$ cat config.mk
export PLATFORM = asap7
export DESIGN_NAME = min3_share_ctrl_flat
export DESIGN_NICKNAME = d
export VERILOG_FILES = /design/src/rtl/min3_share_ctrl_if.sv /design/src/rtl/min3_share_ctrl.sv /design/src/flat_wrapper.sv
export SDC_FILE = /design/constraint.sdc
export NUM_CORES = 1
export LEC_CHECK = 0
export BUFFER_PORTS_ARGS = -buffer_cell BUFx2_ASAP7_75t_R
export CORE_MARGIN = 1
export CORE_UTILIZATION = 60
export CORNER = BC
export DETAILED_ROUTE_END_ITERATION = 8
export GPL_TIMING_DRIVEN = 0
export PLACE_DENSITY = 0.87
export REMOVE_ABC_BUFFERS = 1
export SETUP_SLACK_MARGIN = 15.0
export SLEW_MARGIN = 0
export SYNTH_ARGS = -nofsm -noshare
export SYNTH_HDL_FRONTEND = slang
export SYNTH_SLANG_ARGS = --single-unit
$ cat constraint.sdc
# times in ps, capacitances in fF
create_clock -name clk -period 525 [get_ports clk]
set_input_delay 131.25 -clock clk [delete_from_list [all_inputs] [get_ports clk]]
set_output_delay 131.25 -clock clk [all_outputs]
set_load 2 [all_outputs]
$ cat src/rtl/min3_share_ctrl_if.sv
// rtl/min3_share_ctrl_if.sv - requester and result channels of the shared min3 controller
interface min3_share_ctrl_if #(
    parameter int W = 8
);
    logic         req0_valid;
    logic         req0_ready;
    logic [W-1:0] req0_a;
    logic [W-1:0] req0_b;
    logic [W-1:0] req0_c;

    logic         req1_valid;
    logic         req1_ready;
    logic [W-1:0] req1_a;
    logic [W-1:0] req1_b;
    logic [W-1:0] req1_c;

    logic         out_valid;
    logic         out_ready;
    logic [W-1:0] out_min;
    logic         out_id;

    // Controller side: consumes triples, produces tagged results
    modport slave (
        input  req0_valid, req0_a, req0_b, req0_c,
        input  req1_valid, req1_a, req1_b, req1_c,
        input  out_ready,
        output req0_ready, req1_ready,
        output out_valid, out_min, out_id
    );

    // Environment side: requesters plus downstream consumer
    modport master (
        output req0_valid, req0_a, req0_b, req0_c,
        output req1_valid, req1_a, req1_b, req1_c,
        output out_ready,
        input  req0_ready, req1_ready,
        input  out_valid, out_min, out_id
    );
endinterface

$ cat src/rtl/min3_share_ctrl.sv
// rtl/min3_share_ctrl.sv - round-robin shared two-pass min(a,b,c) controller
module min3_share_ctrl #(
    parameter int W = 8
) (
    input  logic                clk,
    input  logic                rst_n,
    min3_share_ctrl_if.slave    ctrl
);

    typedef enum logic [1:0] {
        IDLE = 2'd0,
        CMP1 = 2'd1,
        CMP2 = 2'd2,
        DONE = 2'd3
    } state_t;

    state_t       state_q, state_d;
    logic         rr_ptr_q, rr_ptr_d;
    logic         id_q, id_d;
    logic [W-1:0] a_q, a_d;
    logic [W-1:0] b_q, b_d;
    logic [W-1:0] c_q, c_d;
    logic [W-1:0] cmp_q, cmp_d;

    logic         both_valid;
    logic         win_id;
    logic         ready0;
    logic         ready1;
    logic         accept;
    logic [W-1:0] cmp_x;
    logic [W-1:0] cmp_y;
    logic [W-1:0] cmp_min;

    // Contention resolved by rr_ptr; a lone requester always wins.
    // Grants are suppressed while reset is held so nothing is acknowledged then.
    always_comb begin
        both_valid = ctrl.req0_valid & ctrl.req1_valid;
        win_id     = both_valid ? rr_ptr_q : ctrl.req1_valid;
        ready0     = rst_n & (state_q == IDLE) & ctrl.req0_valid & ~win_id;
        ready1     = rst_n & (state_q == IDLE) & ctrl.req1_valid &  win_id;
        accept     = ready0 | ready1;
    end

    // Single comparator: first pass (a,b), second pass (running min, c).
    // Ties keep the x-side operand; the value is the same either way.
    always_comb begin
        cmp_x   = (state_q == CMP2) ? cmp_q : a_q;
        cmp_y   = (state_q == CMP2) ? c_q   : b_q;
        cmp_min = (cmp_x > cmp_y) ? cmp_y : cmp_x;
    end

    always_comb begin
        state_d  = state_q;
        rr_ptr_d = rr_ptr_q;
        id_d     = id_q;
        a_d      = a_q;
        b_d      = b_q;
        c_d      = c_q;
        cmp_d    = cmp_q;
        case (state_q)
            IDLE: begin
                if (accept) begin
                    a_d      = win_id ? ctrl.req1_a : ctrl.req0_a;
                    b_d      = win_id ? ctrl.req1_b : ctrl.req0_b;
                    c_d      = win_id ? ctrl.req1_c : ctrl.req0_c;
                    id_d     = win_id;
                    rr_ptr_d = ~win_id;
                    state_d  = CMP1;
                end
            end
            CMP1: begin
                cmp_d   = cmp_min;
                state_d = CMP2;
            end
            CMP2: begin
                cmp_d   = cmp_min;
                state_d = DONE;
            end
            DONE: begin
                if (ctrl.out_ready) begin
                    state_d = IDLE;
                end
            end
            default: begin
                state_d = IDLE;
            end
        endcase
    end

    always_ff @(posedge clk or negedge rst_n) begin
        if (!rst_n) begin
            state_q  <= IDLE;
            rr_ptr_q <= 1'b0;
            id_q     <= 1'b0;
            a_q      <= '0;
            b_q      <= '0;
            c_q      <= '0;
            cmp_q    <= '0;
        end else begin
            state_q  <= state_d;
            rr_ptr_q <= rr_ptr_d;
            id_q     <= id_d;
            a_q      <= a_d;
            b_q      <= b_d;
            c_q      <= c_d;
            cmp_q    <= cmp_d;
        end
    end

    // Result registers only change outside DONE, so outputs hold under backpressure
    assign ctrl.req0_ready = ready0;
    assign ctrl.req1_ready = ready1;
    assign ctrl.out_valid  = (state_q == DONE);
    assign ctrl.out_min    = cmp_q;
    assign ctrl.out_id     = id_q;

endmodule

$ cat src/flat_wrapper.sv
// flat-port wrapper written by rule: the top's interface ports become plain ports
module min3_share_ctrl_flat 
#(
    parameter int W = 8
)
  (clk, rst_n, ctrl_req0_valid, ctrl_req0_a, ctrl_req0_b, ctrl_req0_c, ctrl_req1_valid, ctrl_req1_a, ctrl_req1_b, ctrl_req1_c, ctrl_out_ready, ctrl_req0_ready, ctrl_req1_ready, ctrl_out_valid, ctrl_out_min, ctrl_out_id);
  min3_share_ctrl_if #(.W(W)) ctrl_i ();
  input  logic clk;
  input  logic rst_n;
  input wire logic [$bits(ctrl_i.req0_valid)-1:0] ctrl_req0_valid;
  input wire logic [$bits(ctrl_i.req0_a)-1:0] ctrl_req0_a;
  input wire logic [$bits(ctrl_i.req0_b)-1:0] ctrl_req0_b;
  input wire logic [$bits(ctrl_i.req0_c)-1:0] ctrl_req0_c;
  input wire logic [$bits(ctrl_i.req1_valid)-1:0] ctrl_req1_valid;
  input wire logic [$bits(ctrl_i.req1_a)-1:0] ctrl_req1_a;
  input wire logic [$bits(ctrl_i.req1_b)-1:0] ctrl_req1_b;
  input wire logic [$bits(ctrl_i.req1_c)-1:0] ctrl_req1_c;
  input wire logic [$bits(ctrl_i.out_ready)-1:0] ctrl_out_ready;
  output wire logic [$bits(ctrl_i.req0_ready)-1:0] ctrl_req0_ready;
  output wire logic [$bits(ctrl_i.req1_ready)-1:0] ctrl_req1_ready;
  output wire logic [$bits(ctrl_i.out_valid)-1:0] ctrl_out_valid;
  output wire logic [$bits(ctrl_i.out_min)-1:0] ctrl_out_min;
  output wire logic [$bits(ctrl_i.out_id)-1:0] ctrl_out_id;
  assign ctrl_i.req0_valid = ctrl_req0_valid;
  assign ctrl_i.req0_a = ctrl_req0_a;
  assign ctrl_i.req0_b = ctrl_req0_b;
  assign ctrl_i.req0_c = ctrl_req0_c;
  assign ctrl_i.req1_valid = ctrl_req1_valid;
  assign ctrl_i.req1_a = ctrl_req1_a;
  assign ctrl_i.req1_b = ctrl_req1_b;
  assign ctrl_i.req1_c = ctrl_req1_c;
  assign ctrl_i.out_ready = ctrl_out_ready;
  assign ctrl_req0_ready = ctrl_i.req0_ready;
  assign ctrl_req1_ready = ctrl_i.req1_ready;
  assign ctrl_out_valid = ctrl_i.out_valid;
  assign ctrl_out_min = ctrl_i.out_min;
  assign ctrl_out_id = ctrl_i.out_id;
  min3_share_ctrl #(.W(W)) u_core (.clk(clk), .rst_n(rst_n), .ctrl(ctrl_i));
endmodule
==> key figures, run 1 <==
Outcome
  • Outcome: finished, final reports clean

Clock network
  • Post-CTS Setup Bufs: 0
  • CTS Hold Bufs: 0
  • Clock Latency Late Sink: 39 ps
  • Clock Tree Root: BUFx2
  • # clock sinks: 36
  • Post-CTS resize count: 0
  • Clock H-tree levels: 2
  • Num CTS Buffers: 5
  • Worst-path clk slew: 23 ps
  • CTS tree: done
  • Clk buf depth: 2

Synthesis
  • Area contributors post-synth: DFFASRHQNx1 35%, OA211x2 7.7%, AOI21x1 7.1%
  • Distinct cells, synth: 31
  • Synthesized area: a little under 40 um2
  • Synth area leader: DFFASRHQNx1
  • Syn avg cell area: about 0.13 um2
  • Cells after synthesis: between 200 and 300
  • Synth top area share: 34.8%
  • Total number of yosys warnings: 1
  • Post-synthesis sequential area ratio: a little over a third
  • FF+latch count, synth: 36

Detailed routing
  • DRT Pass-1 Iters: 4
  • M4 routed WL: 73 um
  • Via count: slightly above 3k
  • # DRC: 0
  • Routed wire per std cell: 1.68 um
  • DR top layer: M5
  • Routed WL: roughly 750 um
  • WL M3: 378 um
  • DRT iter0 DRCs: 91
  • Post-route ant nets: 0
  • M2 wire length: 251 um
  • Post-DR vias/cell: ~6.8

Setup path
  • Setup crit end kind: output pin
  • Startpoint types: primary input
  • Crit path required time: between 300 and 400 ps
  • Critical path's most frequent cell: BUFx2
  • Worst Path Arrival: 297 ps
  • Cell family with most CP delay: buffers and inverters
  • Worst path cell trace: BUFx2 > AND3x1 > INVx1 > NOR2x1 > BUFx2
  • Critical R2R Launch: u_core.state_q[1]
  • Slowest cell on crit path: AND3x1
  • WP buf/inv: 3
  • Crit-path max cell delay: roughly 56 ps
  • Setup CP Type: in2out
  • Crit-path max FO: 37
  • Reg2Reg Depth: 8
  • Reg2Reg Capture Point: u_core.ctrl.out_min[6]
  • Reg-to-reg slack, setup: 116 ps

STA
  • Hold Vio Cnt, Final: 0
  • Setup TNS: 0 ps
  • Max-slew violations: 0
  • RSZ-0062 raised after global routing: no
  • Final Cycle Share: 81.6%
  • Final setup fails: 0
  • Clock skew: 3.28 ps
  • Worst slew margin: 36.8%
  • Slew @ Worst Pin: 202 ps
  • Fmax: 2340 MHz
  • Final setup margin: a little under 100 ps
  • Fin crit period: 428 ps

Die
  • Row count: 29
  • DIE AREA: between 100 and 150 um2
  • Die X-Extent: 10.1 um
  • Die Ht: just over 10 um
  • Num ports: 65
  • Initial cell density of the core: slightly above 60%
  • Core area: between 60 and 70 um2

Placed design
  • Placed cell area: 45.4 um2
  • Port Buffer Count: 64
  • GPL Wtd Cong: 0.554
  • Dpl ws: 36.2 ps
  • DP HPWL: 548 um

Pwr
  • PnR Total Power: 869 uW
  • Lkg Pwr: 25.0 nW
  • Max VDD drop: 5.66 mV
  • P per Cell Area: approximately 19000 mW/mm2

Final layout
  • Area Growth Syn to Fin: 18.8%
  • Nets: 440
  • Design Area, Final: ~47 um2
  • # fillers: 357
  • Layout cell share with drive strength beyond 1: 36.1%
  • Number of diodes: 0

GRT
  • Largest net degree at the start of global routing: between 40 and 50
  • Grt total ovfl: 0
  • First-pass GRT wire length: roughly 1300 um
  • Total Routing Usage GR: 9.52%
  • Number of global-route vias before repair: ~2.9k

Worst hold path
  • Hold WC Path Type: reg2reg
  • Hold Startpoint: u_core.rr_ptr_q
  • Worst hold path cell count: 1
  • Hold Crit Endpoint: u_core.rr_ptr_q

Run
  • Max-cap viol count: 0
cell families after synthesis:
kind of cell | synth area share (%)
AO/OA/AOI/OAI | 31.9
adder cells (fa/ha/maj) | 0.669
AND/OR/NAND/NOR | 17.4
buffers and inverters | 9.40
flip-flops | 34.8
other | 0.111
XOR/XNOR | 5.72
power by group:
group / leakage [nW] / switching [mW] / total, mW / internal (mW)
combinational: 20.1 / 0.250 / 0.541 / 0.292
sequential: 4.45 / 0.0829 / 0.267 / 0.185
clock: 0.457 / 0.0340 / 0.0602 / 0.0262
total: 25.0 / 0.367 / 0.869 / 0.502
area by class of cell:
cell class | instances | area (um2) | area share, %
multi-input combinational | 198 | 21.9 | 46.9
clock buffer | 8 | 0.685 | 1.47
tap | 58 | 1.69 | 3.63
timing repair buffer | 66 | 5.19 | 11.1
inverter | 44 | 1.95 | 4.19
tie | 36 | 1.57 | 3.38
sequential | 36 | 13.6 | 29.3
cells in the mapped netlist:
library cell,n
INVx1,42
INVx2,2
AOI21x1,24
OA21x2,9
AND2x2,6
XNOR2x2,8
BUFx12f,1
AO221x1,2
OR3x1,7
BUFx6f,1
AO21x2,1
OAI21x1,7
AND3x1,18
AO21x1,19
TIEHIx1,1
XOR2x2,6
OAI22x1,5
DFFASRHQNx1,36
BUFx3,1
OA22x2,4
NOR2x1,3
OA211x2,26
NOR3x1,2
AND4x1,5
MAJx2,2
AO211x2,2
OR4x1,3
AOI22x1,7
AO32x1,1
BUFx2,17
NAND2x1,31
placed cells by master, fill, tap and decap left out, drive strengths merged, types with 5 or more instances in the layout:
cell	Yosys	layout
AND2	6	6
AND3	18	18
AND4	5	5
AO21	20	20
AOI21	24	24
AOI22	7	7
BUF	20	74
DFFASRHQN	36	36
INV	44	44
NAND2	31	31
OA21	9	9
OA211	26	26
OAI21	7	7
OAI22	5	5
OR3	7	7
TIEHI	1	36
XNOR2	8	8
XOR2	6	6
state kept, by name (all words and copies together), names as in the netlist:
| name | cells |
|---|---|
| u_core.a_q | 8 |
| u_core.b_q | 8 |
| u_core.c_q | 8 |
| u_core.ctrl.out_id | 1 |
| u_core.ctrl.out_min | 8 |
| u_core.rr_ptr_q | 1 |
| u_core.state_q | 2 |
metal layers:
layer	GRT usage, %	up-vias
M3	19.8	213
M4	3.16	46
M1	-	1173
M6	0	0
M5	4.06	0
M7	0	-
M2	19.5	1616
stage by stage:
step	hold WS [ps]	utilization, %	instances
after floorplan	38.3	-	314
after global placement	39.7	72.1	436
after detailed placement	40.3	72.1	436
after CTS	40.7	73.2	444
after global routing	41.8	74.0	446
final	40.7	74.0	446
worst max path at each step:
stage,to,cells after the start,slack (ps),startpoint
after floorplan,ctrl_req1_ready,3,94,ctrl_req1_valid
final,ctrl_req1_ready,5,97,rst_n
after CTS,ctrl_req1_ready,4,36,ctrl_req0_valid
after global placement,ctrl_req1_ready,4,40,ctrl_req0_valid
after global routing,ctrl_req1_ready,5,85,rst_n
after detailed placement,ctrl_req1_ready,4,36,ctrl_req0_valid
Note: power is estimated with default switching activity, not from simulation.
==> run 2: changes to the inputs <==
--- a/config.mk
+++ b/config.mk
@@ -5,13 +5,14 @@
 export SDC_FILE = /design/constraint.sdc
 export NUM_CORES = 1
 export LEC_CHECK = 0
+export ABC_AREA = 1
 export BUFFER_PORTS_ARGS = -buffer_cell BUFx2_ASAP7_75t_R
 export CORE_MARGIN = 1
-export CORE_UTILIZATION = 60
+export CORE_UTILIZATION = 51
 export CORNER = BC
 export DETAILED_ROUTE_END_ITERATION = 8
 export GPL_TIMING_DRIVEN = 0
-export PLACE_DENSITY = 0.87
+export PLACE_DENSITY = 0.79
 export REMOVE_ABC_BUFFERS = 1
 export SETUP_SLACK_MARGIN = 15.0
 export SLEW_MARGIN = 0
==> constraint.sdc (replaced) <==
# times in ps, capacitances in fF
create_clock -name clk -period 370 [get_ports clk]
set_input_delay 92.5 -clock clk [delete_from_list [all_inputs] [get_ports clk]]
set_output_delay 92.5 -clock clk [all_outputs]
set_load 2 [all_outputs]
==> run 2 against run 1 <==
  * Die area up 18%
  * Worst hold slack better by 6.2 ps
  * Count of clock-buffer cells in the layout down 2
  * Highest routed layer unchanged
  * Critical path depth unchanged
  * Setup slack worse by 59 ps
  * Non-clock buffer count up 1
  * Routed wire length down 2.7%
  * Cell area up 3.4%
  * Register-to-register slack worse by 73 ps
  * Global-route usage down 1.7 points
  * Core utilization down 11 points
==> key figures, run 2 <==
STA
  • Max-slew violations: 0 (unchanged)
  • Final setup margin: 38.0 ps (-58.8 ps)
  • Final setup fails: 0 (unchanged)
  • Clock skew: 3.38 ps (+0.0967 ps)
  • Slew @ Worst Pin: 124 ps (-78.6 ps)
  • Final Cycle Share: 89.7%
  • RSZ-0062 raised after global routing: no
  • Worst slew margin: 61.4% (+25 points)
  • Fin crit period: 332 ps
  • Fmax: about 3000 MHz
  • Hold Vio Cnt, Final: 0 (unchanged)

GRT
  • First-pass GRT wire length: 1250 um (-0.79%)
  • Number of global-route vias before repair: 2841 (-3.5%)
  • Total Routing Usage GR: 7.85% (-1.7 points)
  • Grt total ovfl: 0 (unchanged)
  • Largest net degree at the start of global routing: 38 (-19%)

Setup path
  • CP Capture Point: ctrl_req0_ready
  • Startpoint types: primary input
  • Reg-to-reg slack, setup: 43 ps (-73 ps)
  • Crit path required time: 278 ps (-116 ps)
  • Reg2Reg Depth: 10 (+2)
  • Setup crit end kind: output pin
  • Reg2Reg Capture Point: u_core.ctrl.out_min[1]
  • Worst Path Arrival: 239 ps (-57 ps)
  • Crit-path max FO: 37 (unchanged)
  • Setup CP Type: in2out
  • Crit path from: rst_n
  • Critical R2R Launch: u_core.state_q[0]

Final layout
  • Footprint of the multi-input gates: 23.8 um2 (+8.9%)
  • Design Area, Final: 48.2 um2 (+3.4%)
  • Most frequent cells in the layout: 69 x BUFx2, 63 x NAND2x1, 46 x AO21x1
  • Number of diodes: 0 (unchanged)
  • Nets: 467 (+6.1%)
  • FF/Latch Area: 13.6 um2 (unchanged)
  • Area Growth Syn to Fin: 17.4%
  • Commonest non-fill, non-tap cell in the layout: BUFx2
  • Fin util: 62.6% (-11 points)
  • # fillers: 453 (+27%)
  • Layout cell share with drive strength beyond 1: 30.1% (-6.0 points)

Die
  • Row count: 32 (+10%)
  • Initial cell density of the core: 53.3% (-9.0 points)
  • DIE AREA: 120 um2 (+18%)
  • Core area: 77.0 um2 (+22%)
  • Die Ht: 11.0 um (+8.8%)
  • Num ports: 65 (unchanged)
  • Die X-Extent: 11.0 um (+8.8%)

Placed design
  • Placed cell area: 47.2 um2 (+3.9%)
  • GPL Wtd Cong: 0.528 (-4.7%)
  • Port Buffer Count: 64 (unchanged)
  • Dpl ws: -30.9 ps (-67.1 ps)
  • DP HPWL: 569 um (+3.8%)

Detailed routing
  • DRT Pass-1 Iters: 4 (unchanged)
  • M4 routed WL: 63 um (-14%)
  • M2 wire length: 272 um (+8.4%)
  • # DRC: 0 (unchanged)
  • DRT iter0 DRCs: 37 (-59%)
  • Routed wire per std cell: 1.52 um (-9.4%)
  • Post-route ant nets: 0 (unchanged)
  • WL M3: 348 um (-7.9%)
  • Routed WL: 729 um (-2.7%)
  • Post-DR vias/cell: 5.87 (-14%)
  • Via count: 2813 (-7.7%)

Clock network
  • Num CTS Buffers: 5 (unchanged)
  • Clock Latency Late Sink: 39 ps (about the same)
  • # clock sinks: 36 (unchanged)
  • Worst-path clk slew: 26 ps (+3 ps)
  • Clock H-tree levels: 2 (unchanged)
  • Clock Tree Root: BUFx2
  • CTS tree: done
  • Clk buf depth: 2 (unchanged)
  • CTS Hold Bufs: 0 (unchanged)

Synthesis
  • Adder-Cell Fraction of Synth Area: 0% (-0.67 points)
  • Cells after synthesis: 322 (+7.7%)
  • Total number of yosys warnings: 1 (unchanged)
  • Simple-gate share of the synthesized area: 32.8% (+15 points)
  • Synthesized area: 41.1 um2 (+4.6%)
  • Xor and xnor area share after synthesis: 3.52% (-2.2 points)
  • Area contributors post-synth: DFFASRHQNx1 33%, NAND2x1 13%, AO21x1 9.8%
  • Distinct cells, synth: 26 (-16%)
  • Largest family of logic cells by synthesized area: simple AND/OR/NAND/NOR gates
  • Post-synthesis sequential area ratio: 33.2% (-1.5 points)
  • Synth area leader: DFFASRHQNx1
  • FF+latch count, synth: 36 (unchanged)
  • Post-synth ARST share: 100% (unchanged)
  • Top-count cell post-synth: NAND2x1
  • Syn avg cell area: 0.128 um2 (-2.9%)
  • Synth cell count leaders: 63 x NAND2x1, 46 x AO21x1, 36 x DFFASRHQNx1
  • Main synth FF type: DFFASRHQNx1
  • Synth top area share: 33.2% (-1.5 points)
  • Compound-Gate Fraction of Synth Area: 21.6% (-10 points)

Run
  • Max-cap viol count: 0 (unchanged)

Worst hold path
  • Hold WC Path Type: reg2reg

Outcome
  • Outcome: finished, final reports clean
run 2: how the worst min path moves through the flow:
stage	startpoint	end	cells after the start
after floorplan	u_core.rr_ptr_q	u_core.rr_ptr_q	2
after global placement	u_core.ctrl.out_id	u_core.ctrl.out_id	2
after detailed placement	u_core.ctrl.out_id	u_core.ctrl.out_id	2
after CTS	u_core.ctrl.out_id	u_core.ctrl.out_id	2
after global routing	u_core.ctrl.out_id	u_core.ctrl.out_id	2
final	u_core.ctrl.out_id	u_core.ctrl.out_id	2
run 2: logic make-up after synthesis:
| kind of cell | Yosys count |
|---|---|
| compound gates | 87 |
| xor+xnor | 9 |
| buf+inv | 50 |
| flops | 36 |
| other cells | 1 |
| simple gates | 139 |
run 2: area by class of cell:
class                      count  area share [%]
multi-input combinational    235            49.4
sequential                    36            28.3
timing repair buffer          67            10.2
tap                           64            3.87
inverter                      33            3.36
tie                           36            3.27
clock buffer                   6            1.24
clock inverter                 2           0.333
run 2: metrics by stage:
stage | std cells | setup TNS [ps] | hold slack (ps)
6_report | 479 | 0 | 46.9
5_1_grt | 479 | 0 | 48.9
4_1_cts | 479 | 0 | 47.1
3_5_place_dp | 468 | -584 | 46.6
3_3_place_gp | 468 | -486 | 46.5
2_1_floorplan | 340 | 0 | 45.5
run 2: routing by layer:
metal	part of all wire [%]	GRT usage (%)	vias up
M1	-	-	1173
M2	37	16.9	1448
M3	48	15.6	155
M4	8.6	2.64	37
M5	6.0	3.36	0
M6	0	0	0
M7	0	0	-
run 2: critical path, stage by stage:
cell    delay [ps]
BUFx2           51
AND3x1          28
AND2x2          17
AND2x2          21
BUFx2           18
run 2: repair_timing:
action                                  CTS  global route
setup buffers                             3             0
endpoints found under the setup margin   17             1
hold endpoints to repair                  0             0
gates resized for setup                   1             1
Power of run 2 is not shown: default switching activity piles up to over one toggle a cycle in this logic, so the estimate is an artifact.
